[src/rtl/imm_narrow_pkg.sv]
// Shared widths, saturation limits and buffer occupancy states for the
// 16-to-11 bit signed immediate narrowing path.
package imm_narrow_pkg;

  localparam int IN_W_DEF  = 16;
  localparam int OUT_W_DEF = 11;

  localparam logic [OUT_W_DEF-1:0] SAT_MAX = {1'b0, {(OUT_W_DEF-1){1'b1}}};
  localparam logic [OUT_W_DEF-1:0] SAT_MIN = {1'b1, {(OUT_W_DEF-1){1'b0}}};

  typedef enum logic [1:0] {
    EMPTY = 2'd0,
    ONE   = 2'd1,
    FULL  = 2'd2
  } occ_t;

endpackage

[src/rtl/imm_narrow_core.sv]
// Combinational signed range check with optional saturation; wraps by
// truncation when saturation is off.
module narrow_core #(
  parameter int IN_W  = 16,
  parameter int OUT_W = 11
) (
  input  logic [IN_W-1:0]  data,
  input  logic             sat_en,
  output logic [OUT_W-1:0] result,
  output logic             ovf
);

  logic [IN_W-OUT_W:0] upper;
  logic [OUT_W-1:0]    sat_val;

  // Every bit from the output sign position upward must agree.
  assign upper   = data[IN_W-1:OUT_W-1];
  assign ovf     = !((&upper) || !(|upper));
  assign sat_val = data[IN_W-1] ? {1'b1, {(OUT_W-1){1'b0}}}
                                : {1'b0, {(OUT_W-1){1'b1}}};
  assign result  = (ovf && sat_en) ? sat_val : data[OUT_W-1:0];

endmodule

[src/rtl/imm_narrow.sv]
// Streaming narrowing unit: range check, 2-entry registered output buffer
// with valid/ready handshakes, and overflow statistics.
//
// state | meaning
// EMPTY | no word buffered, out_valid low
// ONE   | head holds one word, tail unused
// FULL  | head and tail both hold words, in_ready low
module imm_narrow
  import imm_narrow_pkg::*;
#(
  parameter int IN_W  = IN_W_DEF,
  parameter int OUT_W = OUT_W_DEF,
  parameter int CNT_W = 8
) (
  input  logic             clk,
  input  logic             rst_n,
  input  logic             in_valid,
  output logic             in_ready,
  input  logic [IN_W-1:0]  in_data,
  input  logic             sat_en,
  output logic             out_valid,
  input  logic             out_ready,
  output logic [OUT_W-1:0] out_data,
  output logic             out_ovf,
  input  logic             clr_stats,
  output logic             ovf_sticky,
  output logic [CNT_W-1:0] ovf_count
);

  logic [OUT_W-1:0] nar_data;
  logic             nar_ovf;
  logic [OUT_W-1:0] tail_data;
  logic             tail_ovf;
  logic             push;
  logic             pop;
  occ_t             state;

  narrow_core #(.IN_W(IN_W), .OUT_W(OUT_W)) u_core (
    .data   (in_data),
    .sat_en (sat_en),
    .result (nar_data),
    .ovf    (nar_ovf)
  );

  assign push = in_valid && in_ready;
  assign pop  = out_valid && out_ready;

  // Head register drives out_* directly; tail only fills while head is stalled.
  always_ff @(posedge clk or negedge rst_n) begin
    if (!rst_n) begin
      state     <= EMPTY;
      out_valid <= 1'b0;
      in_ready  <= 1'b1;
      out_data  <= '0;
      out_ovf   <= 1'b0;
      tail_data <= '0;
      tail_ovf  <= 1'b0;
    end else begin
      case (state)
        EMPTY: begin
          if (push) begin
            out_data  <= nar_data;
            out_ovf   <= nar_ovf;
            out_valid <= 1'b1;
            state     <= ONE;
          end
        end
        ONE: begin
          if (push && pop) begin
            out_data <= nar_data;
            out_ovf  <= nar_ovf;
          end else if (push) begin
            tail_data <= nar_data;
            tail_ovf  <= nar_ovf;
            in_ready  <= 1'b0;
            state     <= FULL;
          end else if (pop) begin
            out_valid <= 1'b0;
            state     <= EMPTY;
          end
        end
        FULL: begin
          if (pop) begin
            out_data <= tail_data;
            out_ovf  <= tail_ovf;
            in_ready <= 1'b1;
            state    <= ONE;
          end
        end
        default: begin
          out_valid <= 1'b0;
          in_ready  <= 1'b1;
          state     <= EMPTY;
        end
      endcase
    end
  end

  // A new overflow event in the same cycle as a clear counts as the first event.
  always_ff @(posedge clk or negedge rst_n) begin
    if (!rst_n) begin
      ovf_sticky <= 1'b0;
      ovf_count  <= '0;
    end else if (push && nar_ovf) begin
      ovf_sticky <= 1'b1;
      if (clr_stats)
        ovf_count <= {{(CNT_W-1){1'b0}}, 1'b1};
      else if (ovf_count != {CNT_W{1'b1}})
        ovf_count <= ovf_count + 1'b1;
    end else if (clr_stats) begin
      ovf_sticky <= 1'b0;
      ovf_count  <= '0;
    end
  end

endmodule

[config.mk]
export PLATFORM = ihp-sg13g2
export DESIGN_NAME = imm_narrow
export DESIGN_NICKNAME = d
export VERILOG_FILES = /design/src/rtl/imm_narrow_pkg.sv /design/src/rtl/imm_narrow_core.sv /design/src/rtl/imm_narrow.sv
export SDC_FILE = /design/constraint.sdc
export NUM_CORES = 1
export LEC_CHECK = 0
export BUFFER_PORTS_ARGS = -buffer_cell sg13g2_buf_2
export CAP_MARGIN = 25
export CORE_ASPECT_RATIO = 1.25
export CORE_MARGIN = 25
export CORE_UTILIZATION = 40
export CTS_CLUSTER_DIAMETER = 50
export DETAILED_ROUTE_END_ITERATION = 6
export PLACE_DENSITY = 0.59
export SKIP_CTS_REPAIR_TIMING = 1
export SYNTH_ARGS = -nofsm -noshare
export SYNTH_HDL_FRONTEND = slang
export SYNTH_SLANG_ARGS = --single-unit
[constraint.sdc]
create_clock -name clk -period 1.26 [get_ports clk]
set_input_delay 0.252 -clock clk [delete_from_list [all_inputs] [get_ports clk]]
set_output_delay 0.252 -clock clk [all_outputs]
set_load 0.02 [all_outputs]
### Word level (Yosys, flattened, before mapping)

Cells that the tools add are included.

* equality and inequality tests: 11
* $add $sub $neg: 1
* reduce and logical (&&, ||, !) cells: 20
* bitwise operators: 3
* multiplexer cells: 31

Operators with widths (number)
* 2-to-1 mux 11 bit: 5
* case mux 11 bit (3 select lines): 1
* 2-to-1 mux 8 bit: 4
* != test 2 bit, second input constant: 7
* 2-to-1 mux 1 bit: 12
* AND reduction 4 bit: 3
* 2-to-1 mux 2 bit: 5
* case mux 1 bit (3 select lines): 3
* adder 8 x 1 -> 8 bit, second input constant: 1
* != test 8 bit, second input constant: 1
* case mux 2 bit (3 select lines): 1
* AND reduction 6 bit: 1
* OR reduction 6 bit: 1
* logical AND 1 bit: 5
* AND reduction 5 bit: 1
* nonzero test 2 bit: 2
* != test 3 bit, second input constant: 1
* NOT 1 bit: 3
* AND reduction 3 bit: 1
* nonzero test 3 bit: 1
* equality test 2 x 1 -> 1 bit, second input constant: 1
* equality test 2 bit, second input constant: 1
* zero test 1 bit: 2
* zero test 2 bit: 1
* other kinds (2): 2

* output and inout port bits: 23
* input bits: 22
* register bits: 37

### Longest topological paths before layout

Gate-level depths: netlist of run 1.

* depth in word-level cells: 8
* gate-level depth with buffers: 7
* gate-level depth less buffers: 5

### Hierarchy

A second synthesis of run 1 with hierarchy kept.

* cell total of the unflattened synthesis: 158
* area, all modules: 3400.1 µm²

By module, submodules not included
* imm_narrow: cells each 138, area an instance 3095.3 µm², instances 1, seq. area each 1812.6 µm²
* narrow_core: cells each 20, area an instance 304.8 µm², instances 1, seq. area each 0.0 µm²

### Worst setup path before layout of run 1

Ideal clock, no wire load.

* path kind: reg2reg
* start: register out_valid
* end: register tail_data[0]
* setup slack: 0.207 ns
* buffers on the path: 2
* data required time: 1.142 ns
* cell stages (with the launch flop): 8
* arrival time: 0.935 ns
* cells stage by stage: dfrbpq_1 and2_1 buf_4 nor4_2 and4_1 buf_8 a221oi_1 inv_1

* cells in the longest elaborated chain, start to end: 4

RTL lines
* start: declaration: line imm_narrow.sv:21 `output logic out_valid,`
* start signal: assignment: line imm_narrow.sv:52 `out_valid <= 1'b0;`
* start signal: assignment: line imm_narrow.sv:64 `out_valid <= 1'b1;`
* start signal: assignment: line imm_narrow.sv:78 `out_valid <= 1'b0;`
* logical AND 1 bit: line imm_narrow.sv:46 `assign pop = out_valid && out_ready;`
* logical AND 1 bit: line imm_narrow.sv:69 `if (push && pop) begin`
* NOT 1 bit (no source line)
* AND reduction 3 bit (no source line)
* end signal: assignment: line imm_narrow.sv:73 `tail_data <= nar_data;`
* end: declaration: line imm_narrow.sv:32 `logic [OUT_W-1:0] tail_data;`

No other way between the ends.
A chain may end at the register's enable or synchronous reset.

### Worst setup path after layout of run 1

* start: register in_ready
* end: register out_data[0]

* cells in the longest elaborated chain, start to end: 4

RTL lines
* start: declaration: line imm_narrow.sv:18 `output logic in_ready,`
* start signal: assignment: line imm_narrow.sv:53 `in_ready <= 1'b1;`
* start signal: assignment: line imm_narrow.sv:75 `in_ready <= 1'b0;`
* start signal: assignment: line imm_narrow.sv:86 `in_ready <= 1'b1;`
* logical AND 1 bit (*): line imm_narrow.sv:45 `assign push = in_valid && in_ready;`
* logical AND 1 bit: line imm_narrow.sv:69
* != test 2 bit (no source line)
* AND reduction 4 bit (no source line) (*)
* end signal: assignment: line imm_narrow.sv:62 `out_data <= nar_data;`
* end signal: assignment: line imm_narrow.sv:70 `out_data <= nar_data;`
* end signal: assignment: line imm_narrow.sv:84 `out_data <= tail_data;`
* end: declaration: line imm_narrow.sv:23 `output logic [OUT_W-1:0] out_data,`

Mark *: on every way between the ends. The rest lies on a longest branch, timed or not.

==> metrics.md, run 1 <==
| Metric | Value |
|---|---|
| Tapcells | `0` |
| Die W | `approximately 130 um` |
| Worst Max-Slew Pin Slew | `0.239 ns` |
| Post-DP HPWL | `5320 um` |
| Unrepaired setup endpoints after global routing | `no` |
| Die footprint | `20,500 sq um` |
| Final setup viols | `0` |
| Vias in the first global route | `1,588` |
| Core area | `between 8000 and 9000 sq um` |
| Crit path from | `in_ready` |
| Flop-to-flop setup slack | `about 0.12 ns` |
| Worst-Skew Late Latency | `around 0.22 ns` |
| Final #Nets | `293` |
| Placement Setup Slack | `0.0451 ns` |
| Worst EP arrival | `approximately 1.2 ns` |
| GRT Residual Overflow | `0` |
| Mux contribution to synthesized area | `0.0215` |
| DP Cell Count | `260` |
| Slew margin rel. | `0.905` |
| Part of the Yosys area used for sequential elements | `0.523` |
| Worst hold path type | `in2reg` |
| Final Hold Vio Count | `0` |
| Count leader, synth | `dfrbpq_1` |
| Yosys warning total | `1` |
| Metal4 GRT Util | `0` |
| Initial antenna violation count | `0` |
| Worst R2R End | `out_data[0]` |
| Tot GR Track Use | `0.0456` |
| Area contributors post-synth | `dfrbpq_1, o21ai_1, a221oi_1` |
| Post-synthesis simple-gate area fraction | `0.249` |
| Routed vias | `roughly 1,600` |
| Rows | `27` |
| CTS tree | `built` |
| Final Wtd Congestion | `approximately 0.5` |
| Share of layout cells above drive strength 1 | `0.301` |
| Initial DRT Pass Iterations | `6` |
| Share of the synthesized area in the top cell type | `0.523` |
| CP endpoint | `out_data[0]` |
| Maxcap violations | `0` |
| Largest net degree at the start of global routing | `9` |
| Worst R2R Start | `in_ready` |
| Worst reg2reg path depth | `6` |
| Final Max Slew Viols | `0` |
| Tmin final | `approximately 1.1 ns` |
| Max rail drop VDD | `5.14 mV` |
| Worst-path clk slew | `about 0.04 ns` |
| Endpoint class of the critical path | `flop` |
| GR peak layer | `Metal2` |
| Unique masters post-synth | `35` |
| Detailed-route wire length | `between 6000 and 7000 um` |
| Synth Register Bits | `37` |
| Global-route wire length before repair | `approximately 10,000 um` |
| Starting Density | `0.411` |
| Clock buffer depth | `2` |
| Cell count after synthesis | `between 200 and 250` |
| H-tree depth | `3` |
| Routed Antenna Nets | `0` |
| Metal3 global-route usage | `0.0772` |
| Xor/xnor share of the synthesized area | `0.00837` |
| Global routing usage on Metal2 | `0.108` |
| DR WL/cell | `24.0 um` |
| Max Freq | `877 MHz` |
| Max-fanout violation count | `0` |
| Port bufs | `44` |
| P&R area growth vs syn | `19.3%` |
| Synth Flop Type | `dfrbpq_1` |
| Complex-gate fraction of the synthesized area | `0.138` |
| TritonCTS Buffers | `9` |
| Top post-synthesis cells by count | `dfrbpq_1, nand2_1, o21ai_1` |
| Vias/cell | `between 5 and 6` |
| Residual DRC | `0` |
| Mapped cell area | `between 3000 and 4000 sq um` |
| Worst setup SP type | `flop` |
| Clock root cell | `buf_4` |
| Initial drt markers | `84` |
| Status | `complete, no violations` |
| Diode count | `0` |
| Final Non-Filler Cells | `272` |
| Total negative slack | `0 ns` |
| Main combinational cell family by area after synthesis | `simple AND/OR/NAND/NOR gates` |
| Crit Path Max Fanout | `8` |
| Period Utilization, post-route | `0.905` |
| CTS sink count | `37` |
| Final Skew | `0.00518 ns` |
| Syn_area_per_cell | `17.2 sq um` |
| P_leak | `around 0.29 uW` |
| Die span in y | `roughly 150 um` |
| Ports | `45` |
| Final WS setup | `~0.12 ns` |
| Power Dens Cells | `approximately 910 nW/um^2` |
| Kind of critical path | `reg2reg` |
| CP required | `roughly 1.4 ns` |
| Post-Syn Nets | `around 220` |
| Leading area contributor after synthesis | `dfrbpq_1` |
layer usage:
layer	up-vias	part of all wire	wire length (um)
Metal4	0	0.013	82
Metal5	-	0	0
Metal3	20	0.48	3130
Metal1	872	-	-
Metal2	675	0.51	3330
worst min path at each step:
stage                     slack (ns)            to        start  cells past startpoint
after global placement          0.27       out_ovf      out_ovf                      2
after CTS                       0.15  ovf_count[2]    clr_stats                      2
after detailed placement        0.28   out_data[7]  out_data[7]                      2
after floorplan                 0.30      tail_ovf     tail_ovf                      1
final                           0.16  ovf_count[2]    clr_stats                      2
after global routing            0.14  ovf_count[1]    clr_stats                      2
layout by cell type (no fill, tap or decap), drive strengths merged, types with 2 or more instances in the layout:
cell type,n
buf,77
dfrbpq,37
inv,19
nand2,19
nor2,19
o21ai,18
nand2b,16
a221oi,11
nand3,11
a21oi,11
and2,5
nand4,4
mux2,4
nor3,3
a21o,3
and4,3
nor4,2
nand3b,2
and3,2
worst max-delay path: stages (launching register included):
cell,delay [ns]
dfrbpq_1,0.21
nand2b_2,0.17
nor2_2,0.11
a21o_1,0.18
buf_4,0.14
nand3_1,0.07
o21ai_1,0.11
stage by stage:
step                hold slack (ns)  total power [uW]  cell area [sq um]  utilization
CTS                           0.150              3800               4140        0.491
finish                        0.158              3760               4140        0.491
global placement              0.272              3250               3990        0.473
detailed placement            0.276              3270               3990        0.473
global route                  0.136              3960               4140        0.491
floorplan                     0.298              2910               3470            -
power by group:
group | internal (uW) | switching [uW]
clock | 269 | 263
combinational | 433 | 467
sequential | 2170 | 155
layout make-up:
| class | instances | area, sq um |
|---|---|---|
| Timing Repair Buffer | 68 | 646 |
| Multi-Input combinational cell | 139 | 1440 |
| Clock inverter | 3 | 16.3 |
| Inverter | 16 | 87.1 |
| Sequential cell | 37 | 1810 |
| Fill cell | 518 | 4290 |
| Clock buffer | 9 | 131 |
cell families after synthesis:
logic type | after synthesis
AO/OA/AOI/OAI | 44
AND/OR/NAND/NOR | 89
XOR/XNOR | 2
flip-flops | 37
buffers and inverters | 26
multiplexers | 4
state kept, by name, indices dropped and copies added, names as in the netlist:
register and flops:
out_ovf 1, out_data 11, ovf_count 8, ovf_sticky 1, tail_ovf 1, tail_data 11, state 2, in_ready 1
out_valid 1
Power figures use the tool's default switching activity.
==> run 2, diff against run 1 <==
--- a/config.mk
+++ b/config.mk
@@ -13,6 +13,7 @@
 export CTS_CLUSTER_DIAMETER = 50
 export DETAILED_ROUTE_END_ITERATION = 6
 export PLACE_DENSITY = 0.59
+export REMOVE_ABC_BUFFERS = 1
 export SKIP_CTS_REPAIR_TIMING = 1
 export SYNTH_ARGS = -nofsm -noshare
 export SYNTH_HDL_FRONTEND = slang
==> run 2 against run 1 <==
Sequential power about the same. Critical path type unchanged. Sequential share of layout area up 0.096 points. Fmax up 2.1%. Wire length up 6.1%. Clock skew about the same. Hold slack better by 0.035 ns. Cell count unchanged.
==> metrics.md, run 2 (synthesis gave the netlist of run 1 again) <==
| Metric | Value |
|---|---|
| Core area | `8430 sq um (unchanged)` |
| Unrepaired setup endpoints after global routing | `no` |
| Slew margin rel. | `0.911 (+0.00587)` |
| Routed Antenna Nets | `0 (unchanged)` |
| Die footprint | `20,500 sq um (unchanged)` |
| Total negative slack | `0 ns (unchanged)` |
| Final setup viols | `0 (unchanged)` |
| Worst hold slack | `0.193 ns (+0.0355 ns)` |
| Largest net degree at the start of global routing | `9 (unchanged)` |
| Worst-path clk slew | `0.04 ns (about the same)` |
| Final #Nets | `293 (unchanged)` |
| Metal3 wire length | `3050 um (-2.5%)` |
| DP Cell Count | `260 (unchanged)` |
| Post-DP HPWL | `5590 um (+5.1%)` |
| Flop-to-flop setup slack | `0.14 ns (+0.02 ns)` |
| HP Start | `clr_stats` |
| Switch Pwr | `902 uW (+1.9%)` |
| Status | `complete, no violations` |
| Port bufs | `44 (unchanged)` |
| Final Skew | `0.00545 ns (+0.000266 ns)` |
| Share of layout cells above drive strength 1 | `0.301 (unchanged)` |
| GRT Residual Overflow | `0 (unchanged)` |
| Worst Max-Slew Pin Slew | `0.224 ns (-0.0147 ns)` |
| CTS sink count | `37 (unchanged)` |
| Starting Density | `0.411 (unchanged)` |
| Vias in the first global route | `1,701 (+7.1%)` |
| Worst hold path type | `in2reg` |
| Die span in y | `154 um (unchanged)` |
| Power Dens Cells | `915 nW/um^2 (+0.65%)` |
| Endpoint class of the critical path | `flop` |
| DR WL/cell | `25.5 um (+6.1%)` |
| Worst reg2reg path depth | `6 (unchanged)` |
| CTS tree | `built` |
| Max rail drop VDD | `4.54 mV (-12%)` |
| Most frequent cells in the layout | `buf_2, dfrbpq_1, inv_1, nand2_1, o21ai_1` |
| Final Wtd Congestion | `0.517 (+4.2%)` |
| Worst R2R Start | `state[0]` |
| Seq pwr share | `0.617 (-0.002)` |
| Residual DRC | `0 (unchanged)` |
| Worst-Skew Late Latency | `0.22 ns (about the same)` |
| Clock root cell | `buf_4` |
| Worst EP arrival | `1.22 ns (about the same)` |
| Diode count | `0 (unchanged)` |
| Final Hold Vio Count | `0 (unchanged)` |
| Final Max Slew Viols | `0 (unchanged)` |
| Biggest regs | `out_data x11, tail_data x11, ovf_count x8` |
| Maxcap violations | `0 (unchanged)` |
| Detailed-route wire length | `6940 um (+6.1%)` |
| Tmin final | `1.12 ns (-0.0236 ns)` |
| Global-route wire length before repair | `10,900 um (+6.2%)` |
| Gate power share | `0.243 (+0.004)` |
| Cell Int Power | `2870 uW (about the same)` |
| Area of the multi-input gates | `1440 sq um (unchanged)` |
| Worst R2R End | `out_data[8]` |
| Tot GR Track Use | `0.0483 (+0.00265)` |
| Worst setup SP type | `flop` |
| Sw Ratio | `0.239 (+0.00339)` |
| Max-fanout violation count | `0 (unchanged)` |
| CP required | `1.36 ns (about the same)` |
| P_leak | `0.283 uW (-1.1%)` |
| Wl on Metal2 | `3880 um (+16%)` |
| Crit Path Max Fanout | `8 (unchanged)` |
| Vias/cell | `5.72 (-0.77%)` |
| Tapcells | `0 (unchanged)` |
| Period Utilization, post-route | `0.886 (-0.0188)` |
| Max Freq | `896 MHz (+2.1%)` |
| Initial antenna violation count | `0 (unchanged)` |
| Final Non-Filler Cells | `272 (unchanged)` |
| H-tree depth | `3 (unchanged)` |
| Routed vias | `1,555 (-0.77%)` |
| Die W | `133 um (unchanged)` |
| DR WL Metal4 | `5 um (-94%)` |
| Most common cell after layout, fill and taps aside | `buf_2` |
| Area taken by flip-flops and latches | `1810 sq um (unchanged)` |
| Rows | `27 (unchanged)` |
| Clock buffer depth | `2 (unchanged)` |
| TritonCTS Buffers | `9 (unchanged)` |
| Hold depth | `2 (unchanged)` |
| Initial drt markers | `128 (+52%)` |
| Final core occ | `0.490 (-0.00108)` |
| Clock share of power | `0.141 (about the same)` |
| Kind of critical path | `reg2reg` |
| Ports | `45 (unchanged)` |
| P&R area growth vs syn | `19.0%` |
| Hold endpoint | `ovf_count[6]` |
| Initial DRT Pass Iterations | `4 (-2)` |
| Fillcell total | `539 (+4.1%)` |
-- run 2: stage by stage --
stage               instance area, sq um  setup WS, ns  power, uW
floorplan                           3340        0.0231       2870
global placement                    3980        0.0323       3270
detailed placement                  3980       -0.0137       3290
CTS                                 4130         0.137       3820
global route                        4130        0.0139       4000
finish                              4130         0.144       3780
-- run 2: final cells by class --
class                           count  share of cell area
Clock buffer                        9              0.0317
Timing Repair Buffer               68               0.154
Sequential cell                    37               0.439
Inverter                           16              0.0211
Multi-Input combinational cell    139               0.350
Clock inverter                      3             0.00396
-- run 2: worst max-delay path by stage --
stage	start	to	slack, ns
after floorplan	in_data[13]	ovf_count[2]	0.02
after global placement	in_data[15]	tail_data[5]	0.03
after global routing	state[0]	out_data[4]	0.01
final	state[0]	out_data[8]	0.14
after CTS	state[0]	out_data[8]	0.14
after detailed placement	in_data[15]	tail_data[5]	-0.01
-- run 2: power by group through the flow --
stage	clock network, uW	logic (uW)	registers, uW
finish	531	917	2330
global route	610	1020	2370
CTS	553	932	2340
detailed placement	0	931	2350
global placement	0	920	2350
floorplan	0	440	2430
-- run 2: worst max-delay path, stage by stage, from the launching register on --
cell	delay (ns)
dfrbpq_1	0.25
nand2b_1	0.11
buf_1	0.12
nand4_1	0.23
buf_4	0.16
nand3_1	0.05
o21ai_1	0.07
-- run 2: routing by layer --
layer,global-route usage,up-vias,share of wire
Metal5,0,-,0.00072
Metal4,0,2,0.00072
Metal3,0.0755,8,0.44
Metal2,0.123,670,0.56
Metal1,-,875,-
==> run 3, diff against run 2 <==
--- a/config.mk
+++ b/config.mk
@@ -5,7 +5,7 @@
 export SDC_FILE = /design/constraint.sdc
 export NUM_CORES = 1
 export LEC_CHECK = 0
-export BUFFER_PORTS_ARGS = -buffer_cell sg13g2_buf_2
+export BUFFER_PORTS_ARGS = -buffer_cell sg13g2_buf_1
 export CAP_MARGIN = 25
 export CORE_ASPECT_RATIO = 1.25
 export CORE_MARGIN = 25
@@ -15,6 +15,7 @@
 export PLACE_DENSITY = 0.59
 export REMOVE_ABC_BUFFERS = 1
 export SKIP_CTS_REPAIR_TIMING = 1
+export SKIP_LAST_GASP = 1
 export SYNTH_ARGS = -nofsm -noshare
 export SYNTH_HDL_FRONTEND = slang
 export SYNTH_SLANG_ARGS = --single-unit
==> run 3 against run 2 <==
Clock skew hardly changed. Setup slack worse by 0.0042 ns. Clock power is 3% higher. Critical endpoint is now out_data[5].
==> metrics.md, run 3 (synthesis gave the netlist of run 1 again) <==
| Metric | Value |
|---|---|
| Diode count | `0 (unchanged)` |
| CP required | `1.35 ns (about the same)` |
| H-tree depth | `3 (unchanged)` |
| Wl on Metal2 | `3540 um (-8.6%)` |
| P_leak | `0.285 uW (+0.56%)` |
| CTS sink count | `37 (unchanged)` |
| Starting Density | `0.411 (unchanged)` |
| Initial drt markers | `98 (-23%)` |
| Residual DRC | `0 (unchanged)` |
| Metal3 wire length | `3040 um (-0.46%)` |
| Slowest CP cell | `dfrbpq_1` |
| Kind of critical path | `reg2reg` |
| Fillcell total | `534 (-0.93%)` |
| Final #Nets | `294 (+0.34%)` |
| Most frequent cells in the layout | `buf_1, dfrbpq_1, inv_1, nand2_1, o21ai_1` |
| Rows | `27 (unchanged)` |
| Worst setup SP type | `flop` |
| P&R area growth vs syn | `17.5%` |
| Tapcells | `0 (unchanged)` |
| Worst-path clk slew | `0.04 ns (about the same)` |
| Routed vias | `1,605 (+3.2%)` |
| Period Utilization, post-route | `0.889 (+0.00334)` |
| Initial DRT Pass Iterations | `4 (unchanged)` |
| GRT Residual Overflow | `0 (unchanged)` |
| Crit path cell chain | `nand2b_2 > nor2_2 > a21o_1 > buf_8 > nand3_1 > o21ai_1` |
| Worst-Skew Late Latency | `0.23 ns (about the same)` |
| Final Skew | `0.00553 ns (+0.0000812 ns)` |
| Vias/cell | `5.88 (+2.8%)` |
| Slew margin rel. | `0.907 (-0.00334)` |
| Final setup viols | `0 (unchanged)` |
| Status | `complete, no violations` |
| Most common cell after layout, fill and taps aside | `buf_1` |
| Port bufs | `44 (unchanged)` |
| Vias in the first global route | `1,727 (+1.5%)` |
| Die W | `133 um (unchanged)` |
| Biggest regs | `out_data x11, tail_data x11, ovf_count x8` |
| Final Hold Vio Count | `0 (unchanged)` |
| Flop-to-flop setup slack | `0.14 ns (about the same)` |
| Clock root cell | `buf_4` |
| CP endpoint | `out_data[5]` |
| Total negative slack | `0 ns (unchanged)` |
| Area taken by flip-flops and latches | `1810 sq um (unchanged)` |
| Tmin final | `1.12 ns (+0.00420 ns)` |
| Initial antenna violation count | `0 (unchanged)` |
| Endpoint class of the critical path | `flop` |
| Clock buffer depth | `2 (unchanged)` |
| Area of the multi-input gates | `1440 sq um (unchanged)` |
| Die span in y | `154 um (unchanged)` |
| Worst hold path type | `in2reg` |
| Detailed-route wire length | `6710 um (-3.4%)` |
| Tot GR Track Use | `0.0471 (-0.00118)` |
| Max Freq | `893 MHz (-0.38%)` |
| Worst EP arrival | `1.21 ns (about the same)` |
| Maxcap violations | `0 (unchanged)` |
| Share of layout cells above drive strength 1 | `0.143 (-0.159)` |
| Max incr delay on CP | `0.21 ns (-0.04 ns)` |
| Global-route wire length before repair | `10,600 um (-2.5%)` |
| DR WL Metal4 | `123 um (+2400%)` |
| Final Wtd Congestion | `0.523 (+1.1%)` |
| Power Dens Cells | `920 nW/um^2 (+0.49%)` |
| CTS tree | `built` |
| Largest net degree at the start of global routing | `9 (unchanged)` |
| Worst reg2reg path depth | `6 (unchanged)` |
| TritonCTS Buffers | `9 (unchanged)` |
| Max-fanout violation count | `0 (unchanged)` |
| Final Non-Filler Cells | `273 (+0.37%)` |
| Worst R2R End | `out_data[5]` |
| Max rail drop VDD | `5.88 mV (+29%)` |
| DR WL/cell | `24.6 um (-3.7%)` |
| Crit Path Max Fanout | `8 (unchanged)` |
| Worst Max-Slew Pin Slew | `0.232 ns (+0.00839 ns)` |
| Core area | `8430 sq um (unchanged)` |
| Post-DP HPWL | `5490 um (-1.8%)` |
| Unrepaired setup endpoints after global routing | `no` |
| Ports | `45 (unchanged)` |
| Routed Antenna Nets | `0 (unchanged)` |
| Worst R2R Start | `in_ready` |
| DP Cell Count | `261 (+0.38%)` |
| Die footprint | `20,500 sq um (unchanged)` |
| Final Max Slew Viols | `0 (unchanged)` |
| Crit path from | `in_ready` |
[run 3: cell count changes in the layout (fill, tap and decap cells not counted)]
cell,delta
buf_1,+44
buf_2,-43
buf_4,-2
buf_8,+2
[run 3: how the worst min path moves through the flow]
stage           startpoint     endpoint  slack (ns)  depth (start not counted)
2_1_floorplan     tail_ovf     tail_ovf        0.30                          1
3_3_place_gp   out_data[8]  out_data[8]        0.28                          2
3_5_place_dp   out_data[8]  out_data[8]        0.27                          2
4_1_cts         in_data[8]  out_data[8]        0.23                          3
5_1_grt         in_data[8]  out_data[8]        0.22                          3
6_report        in_data[4]  out_data[4]        0.24                          3
[run 3: stage by stage]
step           hold WS, ns  power [uW]  setup WS, ns   util  area [sq um]
6_report             0.240        3750         0.140  0.483          4070
5_1_grt              0.220        3960        0.0136  0.483          4070
4_1_cts              0.229        3790        0.0995  0.483          4070
3_5_place_dp         0.275        3240        0.0196  0.466          3920
3_3_place_gp         0.276        3230        0.0547  0.466          3920
2_1_floorplan        0.298        2870        0.0231      -          3340
[run 3: final cells by class]
| type | instances | share of cell area |
|---|---|---|
| timing repair buffer | 69 | 0.143 |
| sequential | 37 | 0.445 |
| clock inverter | 3 | 0.00401 |
| inverter | 16 | 0.0214 |
| multi-input combinational | 139 | 0.354 |
| clock buffer | 9 | 0.0321 |
[run 3: critical path: cells and delay by family (launching register included)]
| kind | cells | cell delay [ns] |
|---|---|---|
| and+or+nand+nor | 3 | 0.34 |
| DFF | 1 | 0.21 |
| buffers and inverters | 1 | 0.12 |
| AOI/OAI and AO/OA | 2 | 0.31 |
[run 3: metal layers]
layer	vias to the layer above	part of all wire	global-route usage
Metal1	876	-	-
Metal2	707	0.53	0.117
Metal3	22	0.45	0.0748
Metal4	0	0.018	0.000894
Metal5	-	0	0
[run 3: report_power, final]
part           internal (uW)  switching [uW]  total [uW]
clock network            269             278         547
logic                    391             484         875
registers               2170             151        2320
